$ cat config.mk
export PLATFORM = ihp-sg13g2
export DESIGN_NAME = pc_redirect_ctrl
export DESIGN_NICKNAME = d
export VERILOG_FILES = /design/src/rtl/pc_redirect_ctrl_pkg.sv /design/src/rtl/pc_target_calc.sv /design/src/rtl/pc_redirect_ctrl.sv
export SDC_FILE = /design/constraint.sdc
export NUM_CORES = 1
export LEC_CHECK = 0
export ABC_AREA = 1
export BUFFER_PORTS_ARGS = -buffer_cell sg13g2_buf_2
export CAP_MARGIN = 20
export CELL_PAD_IN_SITES_DETAIL_PLACEMENT = 1
export CELL_PAD_IN_SITES_GLOBAL_PLACEMENT = 1
export CORE_MARGIN = 24
export CORE_UTILIZATION = 39
export DETAILED_ROUTE_END_ITERATION = 7
export PLACE_DENSITY_LB_ADDON = 0.12
export SLEW_MARGIN = 20
export SYNTH_ARGS = -nofsm -noshare
export SYNTH_HDL_FRONTEND = slang
export SYNTH_SLANG_ARGS = --single-unit
$ cat constraint.sdc
create_clock -name clk -period 3.5 [get_ports clk]
set_clock_uncertainty 0.2 [all_clocks]
set_input_delay 0 -clock clk [delete_from_list [all_inputs] [get_ports clk]]
set_output_delay 0 -clock clk [all_outputs]
set_load 0.05 [all_outputs]
$ cat src/rtl/pc_redirect_ctrl_pkg.sv
// Shared encodings and constants for the PC redirect controller.
// Used by the target calculator and the top-level controller.
package pc_redirect_ctrl_pkg;

   localparam logic [1:0]  BR_SEQ       = 2'b00;
   localparam logic [1:0]  BR_PCREL     = 2'b01;
   localparam logic [1:0]  BR_JALR      = 2'b10;

   localparam logic [31:0] PC_STEP      = 32'd4;
   localparam logic [31:0] DEF_RESET_PC = 32'h0000_0000;

   typedef enum logic [1:0] {
      BOOT = 2'd0,
      RUN  = 2'd1,
      WAIT = 2'd2
   } state_t;

   typedef struct packed {
      logic [31:0] target;
      logic        misalign;
   } tgt_t;

   // 2'b11 is reserved and behaves like sequential fetch.
   function automatic logic is_redirect(input logic [1:0] bc);
      return (bc == BR_PCREL) || (bc == BR_JALR);
   endfunction

endpackage

$ cat src/rtl/pc_target_calc.sv
// Redirect target adder/mux: PC-relative sum or JALR result with bit 0 cleared.
// Flags targets that are not word aligned (bit 1 set).
module pc_target_calc
   import pc_redirect_ctrl_pkg::*;
(
   input  logic [1:0]  branch_ctrl,
   input  logic [31:0] ex_pc,
   input  logic [31:0] ex_imm,
   input  logic [31:0] jalr_target,
   output tgt_t        tgt
);

   logic [31:0] target;

   always_comb begin
      target = ex_pc + ex_imm;
      if (branch_ctrl == BR_JALR)
         target = {jalr_target[31:1], 1'b0};
   end

   assign tgt.target   = target;
   assign tgt.misalign = target[1];

endmodule

$ cat src/rtl/pc_redirect_ctrl.sv
// Program counter owner: sequential fetch, branch/JALR redirect, load-use stall
// and instruction-memory back-pressure, plus the wrong-path flush pulses.
module pc_redirect_ctrl
   import pc_redirect_ctrl_pkg::*;
#(
   parameter logic [31:0] RESET_PC = DEF_RESET_PC,
   parameter int          CNT_W    = 32
) (
   input  logic             clk,
   input  logic             rst,
   input  logic [1:0]       branch_ctrl,
   input  logic             ex_valid,
   input  logic [31:0]      ex_pc,
   input  logic [31:0]      ex_imm,
   input  logic [31:0]      jalr_target,
   input  logic             hazard_stall,
   input  logic             imem_ready,
   output logic [31:0]      pc,
   output logic             imem_req,
   output logic             pc_write,
   output logic             flush_ifid,
   output logic             flush_idex,
   output logic             misalign_err,
   output logic [CNT_W-1:0] redirect_cnt
);

   state_t state, state_nxt;
   tgt_t   tgt;
   logic   take;

   pc_target_calc u_tgt (
      .branch_ctrl (branch_ctrl),
      .ex_pc       (ex_pc),
      .ex_imm      (ex_imm),
      .jalr_target (jalr_target),
      .tgt         (tgt)
   );

   // EX holds only reset bubbles in BOOT, so a redirect there is meaningless.
   assign take = !rst && ex_valid && is_redirect(branch_ctrl) && (state != BOOT);

   always_ff @(posedge clk) begin
      if (rst) state <= BOOT;
      else     state <= state_nxt;
   end

   always_comb begin
      state_nxt = state;
      case (state)
         BOOT:    state_nxt = RUN;
         RUN:     if (!take && !hazard_stall && !imem_ready) state_nxt = WAIT;
         WAIT:    if (take || imem_ready) state_nxt = RUN;
         default: state_nxt = BOOT;
      endcase
   end

   always_comb begin
      imem_req     = 1'b0;
      pc_write     = 1'b0;
      flush_ifid   = take;
      flush_idex   = take;
      misalign_err = take && tgt.misalign;
      if (!rst) begin
         case (state)
            RUN: begin
               imem_req = 1'b1;
               pc_write = take || (!hazard_stall && imem_ready);
            end
            WAIT: begin
               imem_req = 1'b1;
               pc_write = take;
            end
            default: ;
         endcase
      end
   end

   always_ff @(posedge clk) begin
      if (rst)           pc <= RESET_PC;
      else if (take)     pc <= tgt.target;
      else if (pc_write) pc <= pc + PC_STEP;
   end

   always_ff @(posedge clk) begin
      if (rst)
         redirect_cnt <= '0;
      else if (take && (redirect_cnt != {CNT_W{1'b1}}))
         redirect_cnt <= redirect_cnt + 1'b1;
   end

endmodule

$ cat ihp-sg13g2_excerpts/config.mk
# From ihp-sg13g2/config.mk (excerpt)
# A value set with ?= is a default, which the design's own settings replace.
export DONT_USE_CELLS += \
sg13g2_lgcp_1 \
sg13g2_sighold \
sg13g2_slgcp_1 \
sg13g2_dfrbp_2
export MIN_ROUTING_LAYER    ?= Metal2
export MAX_ROUTING_LAYER    ?= Metal5
$ cat ihp-sg13g2_excerpts/tech.lef
# From ihp-sg13g2/lef/sg13g2_tech.lef (excerpt)
LAYER Metal1
  TYPE ROUTING ;
  DIRECTION HORIZONTAL ;
  PITCH 0.42 ;
  WIDTH 0.16 ;
END Metal1
LAYER Metal2
  TYPE ROUTING ;
  DIRECTION VERTICAL ;
  PITCH 0.48 ;
  WIDTH 0.20 ;
END Metal2
LAYER Metal3
  TYPE ROUTING ;
  DIRECTION HORIZONTAL ;
  PITCH 0.42 ;
  WIDTH 0.20 ;
END Metal3
LAYER Metal4
  TYPE ROUTING ;
  DIRECTION VERTICAL ;
  PITCH 0.48 ;
  WIDTH 0.20 ;
END Metal4
LAYER Metal5
  TYPE ROUTING ;
  DIRECTION HORIZONTAL ;
  PITCH 0.42 ;
  WIDTH 0.20 ;
END Metal5
# From ihp-sg13g2/lef/sg13g2_stdcell.lef (excerpt)
SITE CoreSite
  CLASS CORE ;
  SIZE 0.48 BY 3.78 ;
END CoreSite
$ cat ihp-sg13g2_excerpts/setRC.tcl
# From ihp-sg13g2/setRC.tcl (excerpt)
# kohm/um and pF/um, for estimates until the routed wires are extracted.
set_layer_rc -layer Metal2 -resistance 2.53519E-03 -capacitance 1.69121E-04
set_layer_rc -layer Metal3 -resistance 1.54329E-03 -capacitance 1.82832E-04
set_layer_rc -layer Metal4 -resistance 6.31424E-04 -capacitance 1.66454E-04
set_layer_rc -layer Metal5 -resistance 6.84051E-04 -capacitance 8.57431E-05
set_wire_rc -signal -resistance 2.07259E-03 -capacitance 1.73072E-04
set_wire_rc -clock -resistance 2.48603E-03 -capacitance 1.44812E-04
$ cat ihp-sg13g2_excerpts/cells.lib
/* An excerpt, not the whole library; the values are those that the flow read. It holds, for a
   selection of cell families, the type with the most total area after synthesis (run 1). It also
   covers part of the worst setup path after synthesis (run 1). Delay tables are given for some arcs
   of that path. Everything else is left out. */
/* ihp-sg13g2/lib/sg13g2_stdcell_typ_1p20V_25C.lib */
library (sg13g2_stdcell_typ_1p20V_25C) {
  delay_model : table_lookup;
  capacitive_load_unit (1,pf);
  leakage_power_unit : "1pW";
  time_unit : "1ns";
  voltage_unit : "1V";
  input_threshold_pct_fall : 50;
  input_threshold_pct_rise : 50;
  nom_temperature : 25;
  nom_voltage : 1.2;
  output_threshold_pct_fall : 50;
  output_threshold_pct_rise : 50;
  slew_lower_threshold_pct_fall : 20;
  slew_lower_threshold_pct_rise : 20;
  slew_upper_threshold_pct_fall : 80;
  slew_upper_threshold_pct_rise : 80;
  operating_conditions (sg13g2_stdcell_typ_1p20V_25C) {
    process : 1;
    temperature : 25;
    voltage : 1.2;
  }
  lu_table_template (TIMING_DELAY_7x7ds1) {
    variable_1 : input_net_transition;
    variable_2 : total_output_net_capacitance;
  }
  cell (sg13g2_a21oi_1) {
    area : 9.072;
    pin (Y) {
      direction : "output";
      function : "!((A1*A2)+B1)";
      timing () {
        related_pin : "A1";
        timing_sense : negative_unate;
        timing_type : combinational;
        cell_rise (TIMING_DELAY_7x7ds1) {
          index_1 ("0.0186, 0.0966, 0.174, 0.3294, 0.6408, 1.263, 2.5074");
          index_2 ("0.001, 0.0234, 0.039, 0.0648, 0.108, 0.18, 0.3");
          values ( \
            "0.0469102, 0.178703, 0.268736, 0.417645, 0.666346, 1.08112, 1.77306", \
            "0.0726478, 0.211162, 0.301619, 0.450773, 0.700058, 1.11469, 1.80719", \
            "0.0867366, 0.238452, 0.33006, 0.479457, 0.728737, 1.14493, 1.8359", \
            "0.104241, 0.286579, 0.384197, 0.536899, 0.787412, 1.20277, 1.8944", \
            "0.123357, 0.362764, 0.476565, 0.644055, 0.90416, 1.32262, 2.015", \
            "0.142695, 0.469674, 0.613915, 0.814119, 1.10644, 1.5496, 2.25152", \
            "0.167298, 0.610371, 0.806202, 1.06678, 1.42268, 1.93598, 2.69387" \
          );
        }
      }
    }
    pin (A1) {
      direction : "input";
      capacitance : 0.00301392;
    }
    pin (A2) {
      direction : "input";
      capacitance : 0.00304949;
    }
    pin (B1) {
      direction : "input";
      capacitance : 0.00287829;
    }
  }
  cell (sg13g2_dfrbpq_1) {
    area : 48.9888;
    cell_leakage_power : 510.516;
    pin (Q) {
      direction : "output";
      function : "IQ";
    }
    pin (CLK) {
      direction : "input";
      capacitance : 0.00276968;
    }
    pin (D) {
      direction : "input";
      capacitance : 0.00141962;
    }
    pin (RESET_B) {
      direction : "input";
      capacitance : 0.00508666;
    }
    ff (IQ,IQN) {
      clear : "RESET_B'";
      clocked_on : "CLK";
      next_state : "D";
    }
  }
  cell (sg13g2_nand2_1) {
    area : 7.2576;
    cell_leakage_power : 81.2456;
    pin (Y) {
      direction : "output";
      function : "!(A*B)";
    }
    pin (A) {
      direction : "input";
      capacitance : 0.00288593;
    }
    pin (B) {
      direction : "input";
      capacitance : 0.00297812;
    }
  }
  cell (sg13g2_nor2_1) {
    area : 7.2576;
    cell_leakage_power : 82.9235;
    pin (Y) {
      direction : "output";
      function : "!(A+B)";
    }
    pin (A) {
      direction : "input";
      capacitance : 0.00304068;
    }
    pin (B) {
      direction : "input";
      capacitance : 0.00291906;
    }
  }
  cell (sg13g2_nor2_2) {
    area : 10.8864;
    pin (Y) {
      direction : "output";
      function : "!(A+B)";
      timing () {
        related_pin : "B";
        timing_sense : negative_unate;
        timing_type : combinational;
        cell_rise (TIMING_DELAY_7x7ds1) {
          index_1 ("0.0186, 0.0966, 0.174, 0.3294, 0.6408, 1.263, 2.5074");
          index_2 ("0.001, 0.0234, 0.039, 0.0648, 0.108, 0.18, 0.3");
          values ( \
            "0.0310609, 0.0993172, 0.144975, 0.219761, 0.344584, 0.552478, 0.899323", \
            "0.0515849, 0.133242, 0.179925, 0.255235, 0.380412, 0.588677, 0.935714", \
            "0.062146, 0.161613, 0.212425, 0.289809, 0.415365, 0.623506, 0.970105", \
            "0.0767924, 0.204997, 0.266687, 0.354271, 0.486423, 0.696637, 1.04305", \
            "0.0960221, 0.26652, 0.346924, 0.456857, 0.612191, 0.839146, 1.19266", \
            "0.121341, 0.34647, 0.454533, 0.599503, 0.797765, 1.07213, 1.46405", \
            "0.153764, 0.45101, 0.594452, 0.790402, 1.05603, 1.41106, 1.90204" \
          );
        }
      }
    }
    pin (A) {
      direction : "input";
      capacitance : 0.00580332;
    }
    pin (B) {
      direction : "input";
      capacitance : 0.00560432;
    }
  }
  cell (sg13g2_o21ai_1) {
    area : 9.072;
    cell_leakage_power : 126.64;
    pin (Y) {
      direction : "output";
      function : "!((A1+A2)*B1)";
    }
    pin (A1) {
      direction : "input";
      capacitance : 0.00337155;
    }
    pin (A2) {
      direction : "input";
      capacitance : 0.0033406;
    }
    pin (B1) {
      direction : "input";
      capacitance : 0.00320963;
    }
  }
}
=== Cells and area after synthesis (run 1), for the excerpt's cell types ===
{| class="wikitable"
|+ Instances and area
! cell !! number !! area (um2)
|-
| dfrbpq_1 || 66 || 3233.3
|-
| nand2_1 || 97 || 704.0
|-
| o21ai_1 || 74 || 671.3
|-
| nor2_1 || 83 || 602.4
|-
| a21oi_1 || 62 || 562.5
|-
| nor2_2 || 9 || 98.0
|-
| types not in the excerpt (26) || 361 || 3380.1
|-
| total || 752 || 9251.5
|}

=== Cell delays on the worst setup path before layout (run 1) ===
No wires, ideal clock.

* Path type: reg-to-reg
* Clock arrival at the launching flip-flop: 0.0000 ns

{| class="wikitable"
|+ Arc by arc
! cell !! arc !! edges !! slew at the input (ns) !! fanout !! output load (pF) !! cell delay (ns)
|-
| dfrbpq_1 || CLK -> Q || rise -> rise || 0.0000 || 5 || 0.0652 || 0.3287
|-
| nand2_1 || A -> Y || rise -> fall || 0.2704 || 2 || 0.0105 || 0.1444
|-
| nor2_2 || B -> Y || fall -> rise || 0.1127 || 2 || 0.0080 || 0.0806
|-
| nand2_1 || A -> Y || rise -> fall || 0.0668 || 2 || 0.0058 || 0.0669
|-
| inv_1 || A -> Y || fall -> rise || 0.0741 || 1 || 0.0057 || 0.0512
|-
| nand2_2 || A -> Y || rise -> fall || 0.0419 || 3 || 0.0110 || 0.0574
|-
| nor2_1 || B -> Y || fall -> rise || 0.0723 || 2 || 0.0059 || 0.0822
|-
| nand2_1 || A -> Y || rise -> fall || 0.0762 || 1 || 0.0056 || 0.0690
|-
| inv_2 || A -> Y || fall -> rise || 0.0714 || 3 || 0.0117 || 0.0482
|-
| nand2_2 || A -> Y || rise -> fall || 0.0403 || 3 || 0.0111 || 0.0571
|-
| nor2_2 || B -> Y || fall -> rise || 0.0726 || 3 || 0.0117 || 0.0822
|-
| nand2_2 || A -> Y || rise -> fall || 0.0737 || 3 || 0.0111 || 0.0680
|-
| [... 17 more ...] || n/a || n/a || n/a || n/a || n/a || n/a
|-
| nand2_2 || A -> Y || rise -> fall || 0.0528 || 2 || 0.0079 || 0.0534
|-
| inv_1 || A -> Y || fall -> rise || 0.0634 || 2 || 0.0059 || 0.0486
|-
| nand2_1 || A -> Y || rise -> fall || 0.0406 || 1 || 0.0028 || 0.0446
|-
| inv_1 || A -> Y || fall -> rise || 0.0580 || 2 || 0.0059 || 0.0470
|-
| nand2_1 || A -> Y || rise -> fall || 0.0396 || 1 || 0.0028 || 0.0443
|-
| inv_1 || A -> Y || fall -> rise || 0.0566 || 3 || 0.0116 || 0.0659
|-
| nand2_2 || A -> Y || rise -> fall || 0.0610 || 2 || 0.0079 || 0.0560
|-
| inv_1 || A -> Y || fall -> rise || 0.0634 || 2 || 0.0059 || 0.0486
|-
| nand2_1 || A -> Y || rise -> fall || 0.0406 || 1 || 0.0051 || 0.0546
|-
| xnor2_1 || B -> Y || fall -> fall || 0.0700 || 1 || 0.0030 || 0.1015
|-
| a21oi_1 || A1 -> Y || fall -> rise || 0.0623 || 1 || 0.0062 || 0.0926
|-
| a21oi_2 || A2 -> Y || rise -> fall || 0.0790 || 1 || 0.0014 || 0.0634
|}

* Arrival time: 3.0303 ns
* Required time: 3.1763 ns
* Setup slack: 0.1460 ns

==> impl_metrics.yaml, run 1 <==
global_routing:
  grt_pass1_vias: 6108
  grt_antenna_before_repair: 0
  overflow: 0
  grt_usage: 0.08917
  grt_max_degree: 17
  grt_pass1_wl_mm: 42.48
critical_path:
  path_common_cell: "buf_1"
  cp_data_arrival_time_ns: 3.53
  crit_slowest_cell: "dfrbpq_2"
  critical_path_class: "reg -> reg"
  crit_path_start_kind: "register"
  critPathCaptureType: "register"
  crit_required_ns: 3.46
  critPathMaxFanout: 4
  max_stage_delay_ns: 0.20
drt:
  route.detailed.drc: 0
  vias_per_cell: 5.200
  wirelength_mm: 29.69
  post_drt_wl_per_cell_um: 24.68
  ant_nets: 0
  num_vias: 6255
  first_pass_iters: 7
  drtIter0Drc: 320
die:
  ioPinCount: 172
  die_w_um: 202.0
  fp.dieArea_um2: 40810
  nWellTaps: 0
  rows: 40
  initial_core_util: 0.3984
  core_area_um2: 23220
  die_h_um: 202.0
logic_synthesis:
  synth_commonest_cells: "inv_1, nand2_1, nor2_1, o21ai_1, dfrbpq_1"
  yosysTopAreaCell: "dfrbpq_1"
  netlist_instances: 752
  synth_top_flop_cell: "dfrbpq_1"
  yosysWarnings: 1
  synth_seq_area_share: 0.3495
  synth_top_area_frac: 0.3495
  synth_area_per_cell_um2: 12.30
  yosysUniqueCellTypes: 32
  synth_most_common_cell: "inv_1"
  synth_area_leaders: "dfrbpq_1, nand2_1, o21ai_1"
  syn_area_um2: 9252
  synth-seq-cells: 66
clock_tree:
  cts_inserted_buffers: 17
  cts_root_buffer: "buf_8"
  ctsHtreeMaxLevel: 4
  clock_latency_ns: 0.30
  clk_path_buf_depth: 2
  cts_tree: "done"
  clk_pin_slew_ns: 0.03
  cts.sink_count: 66
finish:
  syn2layout_area_growth_pct: 54.01
  stdcell_area_um2: 14250
  drive_above_1_share: 0.2336
  nets: 1294
  diodes: 0
  fin_cells: 1203
  multi_input_area_um2: 5274
  regArea_um2: 3244
  final.fill_count: 1744
status:
  outcome: "finished, violations left"
  violations: "max-fanout violations, negative setup slack"
worst_hold_path:
  min_path_type: "in -> reg"
timing:
  rsz0062_at_grt: "yes"
  relSlewSlack: 0.8961
  slew_violations: 0
  setup_viol: 1
  finalCritPeriodShare: 1.020
  tightest_slew_ns: 0.2604
  layout_setup_ws_ns: -0.07048
  min_period_ns: 3.570
  hold_viol_final: 0
  drv_fanout: 1
  holdWs_ns: 0.01461
  max_freq_mhz: 280.1
  fin_tns_setup_ns: -0.07048
run:
  maxCapViolCount: 0
placement:
  placed_cells: 1014
  dpl.hpwl_mm: 20.59
  placed_area_um2: 11380
  preCtsSetupSlack_ns: 0.02048
  portBuffers: 170
  gp_congestion: 0.5400
pwr:
  ir_drop_uv: 3019
  p_per_area_nw_per_um2: 174.8
  p_leak_nw: 521.7
[per-layer routing]
metal   vias up  GRT usage  wire [um]
Metal1     3327          -          -
Metal5        -          0          4
Metal3      117     0.1267      11480
Metal4        2          0        845
Metal2     2809     0.2428      17370
[worst max-delay path: cells and delay by family (launching register included)]
| family | cells | cell delay (ns) |
|---|---|---|
| buffers and inverters | 29 | 2.06 |
| AND/OR/NAND/NOR | 11 | 0.80 |
| flip-flops | 1 | 0.20 |
| AO/OA/AOI/OAI | 2 | 0.16 |
[path summary, 6_finish.rpt]
check | start | endpoint | slack (ns) | cells after the start
max | pc[3]$_SDFFE_PP0P_ | pc[12]$_SDFFE_PP0P_ | -0.07 | 42
min reg2reg | redirect_cnt[16]$_SDFFE_PP0P_ | redirect_cnt[16]$_SDFFE_PP0P_ | 0.10 | 2
max reg2reg | pc[3]$_SDFFE_PP0P_ | pc[12]$_SDFFE_PP0P_ | -0.07 | 42
min | ex_pc[7] | pc[7]$_SDFFE_PP0P_ | 0.01 | 6
[where the power goes]
group | switching, mW | total (mW) | internal (mW)
logic | 0.230 | 0.413 | 0.182
clock network | 0.307 | 1.00 | 0.695
registers | 0.0168 | 1.07 | 1.06
[flip-flops by register name, summed over array words and instances, names as in the netlist]
| signal | count |
|---|---|
| pc | 32 |
| redirect_cnt | 32 |
| state | 2 |
[kinds of logic (layout without fill, tap and decap cells)]
kind of cell / after synthesis / count (layout) / synth area share
xor gates and xnor gates: 35 / 35 / 0.05491
and+or+nand+nor: 344 / 344 / 0.3152
DFF: 66 / 66 / 0.3495
other: 1 / 66 / 0.0007845
AOI/OAI and AO/OA: 173 / 173 / 0.1865
buffers and inverters: 133 / 519 / 0.09316
[placed cells by master (no fill, tap or decap), types with 5 or more instances in the layout]
cell,count
o21ai_1,74
nor2b_1,7
nand2_2,48
nand2b_1,15
inv_2,6
dfrbpq_2,6
buf_2,169
nand2_1,82
xnor2_1,17
or2_2,8
nand3_1,27
tiehi,66
nor2_1,79
a21oi_1,61
dlygate4sd3_1,82
nor3_1,41
xor2_1,18
or2_1,5
nor2b_2,5
buf_16,16
nand4_1,5
a221oi_1,12
a21o_1,19
inv_1,114
dfrbpq_1,60
buf_1,129
nor2_2,13
[timing repair]
item / CTS / global route
setup endpoints to repair: 1 / 20
hold endpoints to repair: 37 / 0
resized for setup: 1 / 36
setup buffers: 0 / 77
hold buffers: 83 / 0
pin swaps: 0 / 36
[stage by stage]
stage                     power [mW]    util
after floorplan                1.304       -
after global placement         1.410  0.4900
after detailed placement       1.417  0.4900
after CTS                      2.468  0.5841
after global routing           2.576  0.6135
final                          2.491  0.6135
[area by class of cell]
cell class,instances,share of cell area
Tie cell,66,0.03362
Clock inverter,14,0.005348
Timing Repair Buffer,382,0.2693
Clock buffer,17,0.05259
Inverter,106,0.04126
Multi-Input combinational cell,552,0.3702
Sequential cell,66,0.2277
Power figures use the tool's default switching activity.
==> inputs of run 2 (changes only) <==
--- a/config.mk
+++ b/config.mk
@@ -13,7 +13,7 @@
 export CORE_MARGIN = 24
 export CORE_UTILIZATION = 39
 export DETAILED_ROUTE_END_ITERATION = 7
-export PLACE_DENSITY_LB_ADDON = 0.12
+export PLACE_DENSITY_LB_ADDON = 0.1
 export SLEW_MARGIN = 20
 export SYNTH_ARGS = -nofsm -noshare
 export SYNTH_HDL_FRONTEND = slang
==> run 2 against run 1 <==
Against the previous run: the flow still finishes with violations (max-fanout violations, negative setup slack); critical path depth is the same; count of clock-buffer cells in the layout is the same; critical path type unchanged; sequential power is essentially flat; first-iteration DRC count grew 17%; maximum frequency grew 1.3%; combinational power shrank 1%; via count grew 1.0%.
==> impl_metrics.yaml, run 2 (synthesized netlist as in run 1, its figures left out) <==
placement:
  preCtsSetupSlack_ns: -0.1032
  gp_congestion: 0.5529
  dpl.hpwl_mm: 21.01
  portBuffers: 170
worst_hold_path:
  min_path_type: "in -> reg"
  holdCritStartpoint: "ex_imm[11]"
global_routing:
  grt_antenna_before_repair: 0
  grt_pass1_vias: 6321
  grt_pass1_wl_mm: 42.36
  overflow: 0
  grt_max_degree: 17
  grt_usage: 0.08825
die:
  nWellTaps: 0
  core_area_um2: 23220
  fp.dieArea_um2: 40810
  rows: 40
  die_w_um: 202.0
  initial_core_util: 0.3984
  ioPinCount: 172
  die_h_um: 202.0
drt:
  num_vias: 6319
  post_drt_wl_per_cell_um: 24.56
  route.metal4.wl_mm: 1.279
  drtIter0Drc: 375
  route.detailed.drc: 0
  ant_nets: 0
  vias_per_cell: 5.266
  routed-wl-metal3_mm: 11.24
  routed.top_layer: "Metal4"
  wl_metal2_mm: 16.95
  wirelength_mm: 29.47
  first_pass_iters: 6
run:
  maxCapViolCount: 0
clock_tree:
  cts_inserted_buffers: 17
  clk_path_buf_depth: 2
  cts_root_buffer: "buf_8"
  cts_tree: "done"
  clock_latency_ns: 0.30
  ctsHtreeMaxLevel: 4
  cts.sink_count: 66
  clk_pin_slew_ns: 0.03
critical_path:
  crit_required_ns: 3.44
  critical_path_class: "reg -> reg"
  cp_data_arrival_time_ns: 3.47
  crit_slowest_cell: "dfrbpq_2"
  r2r_start: "pc[2]$_SDFFE_PP0P_"
  critPathMaxFanout: 5
  max_stage_delay_ns: 0.21
  critPathCaptureType: "register"
  crit_path_start_kind: "register"
  reg2reg_setup_slack_ns: -0.03
  cp-startpoint: "pc[2]$_SDFFE_PP0P_"
  path_common_cell: "buf_1"
timing:
  max_freq_mhz: 283.6
  slew_violations: 0
  layout_setup_ws_ns: -0.02613
  setup_viol: 1
  finalCritPeriodShare: 1.007
  relSlewSlack: 0.8863
  drv_fanout: 1
  tightest_slew_ns: 0.2851
  min_period_ns: 3.526
  fin_tns_setup_ns: -0.02613
  rsz0062_at_grt: "yes"
  hold_viol_final: 0
pwr:
  intPower_mw: 1.932
  clkPwrFrac: 0.402
  p_seq_frac: 0.434
  p_leak_nw: 511.7
  power_frac_comb: 0.164
  p_sw_mw: 0.5440
  switching_share: 0.2197
  p_per_area_nw_per_um2: 174.2
  ir_drop_uv: 3228
finish:
  diodes: 0
  syn2layout_area_growth_pct: 53.70
  post-route-util: 0.6123
  nets: 1291
  drive_above_1_share: 0.2367
  final.fill_count: 1767
  mostFrequentLayoutCell: "buf_2"
  top_regs: "pc x32, redirect_cnt x32, state x2"
  final_cell_mix: "buf_2, buf_1, inv_1"
status:
  outcome: "finished, violations left"
  violations: "max-fanout violations, negative setup slack"
## run 2: worst paths after layout
| path | to | cells after the start |
|---|---|---|
| min | pc[12]$_SDFFE_PP0P_ | 6 |
| min reg2reg | redirect_cnt[8]$_SDFFE_PP0P_ | 2 |
| max reg2reg | pc[14]$_SDFFE_PP0P_ | 42 |
| max | pc[14]$_SDFFE_PP0P_ | 42 |
## run 2: critical path: cells and delay by family (launching register included)
| kind | cells | cell delay [ns] |
|---|---|---|
| buf+inv | 28 | 1.90 |
| simple gates | 12 | 0.85 |
| flops | 1 | 0.21 |
| compound gates | 2 | 0.20 |
## run 2: repair_timing
item / in CTS / in global routing
setup buffers: 0 / 81
pin swaps: 0 / 36
hold endpoints to repair: 39 / 0
hold buffers: 80 / 0
endpoints found under the setup margin: 8 / 17
resized for setup: 5 / 37
gates cloned: 0 / 0
## run 2: power groups by stage
stage	clock, mW	combinational, mW	sequential (mW)
floorplan	0	0.183	1.12
global placement	0	0.326	1.08
detailed placement	0	0.335	1.08
CTS	1.01	0.387	1.07
global route	1.04	0.446	1.08
finish	0.995	0.407	1.07
## run 2: cell type report
| cell class | instances | area (um^2) | area share |
|---|---|---|---|
| inverter | 106 | 591.5 | 0.04160 |
| timing repair buffer | 379 | 3781 | 0.2659 |
| sequential | 66 | 3241 | 0.2279 |
| clock buffer | 17 | 749.3 | 0.05270 |
| multi-input combinational | 552 | 5302 | 0.3728 |
| tie | 66 | 479.0 | 0.03369 |
| clock inverter | 14 | 76.20 | 0.005359 |
## run 2: per-stage QoR
| step | cells | cell area (um^2) | hold slack (ns) | power (mW) |
|---|---|---|---|---|
| 2_1_floorplan | 817 | 9723 | -0.05102 | 1.304 |
| 3_3_place_gp | 1009 | 11340 | -0.008474 | 1.407 |
| 3_5_place_dp | 1009 | 11340 | -0.008565 | 1.417 |
| 4_1_cts | 1120 | 13500 | 0.001522 | 2.468 |
| 5_1_grt | 1200 | 14220 | 0.04188 | 2.568 |
| 6_report | 1200 | 14220 | 0.01330 | 2.477 |
## run 2: per-layer routing
| metal | global-route usage | vias up |
|---|---|---|
| Metal2 | 0.2370 | 2846 |
| Metal3 | 0.1245 | 149 |
| Metal5 | 0 | - |
| Metal4 | 0.004354 | 0 |
| Metal1 | - | 3324 |
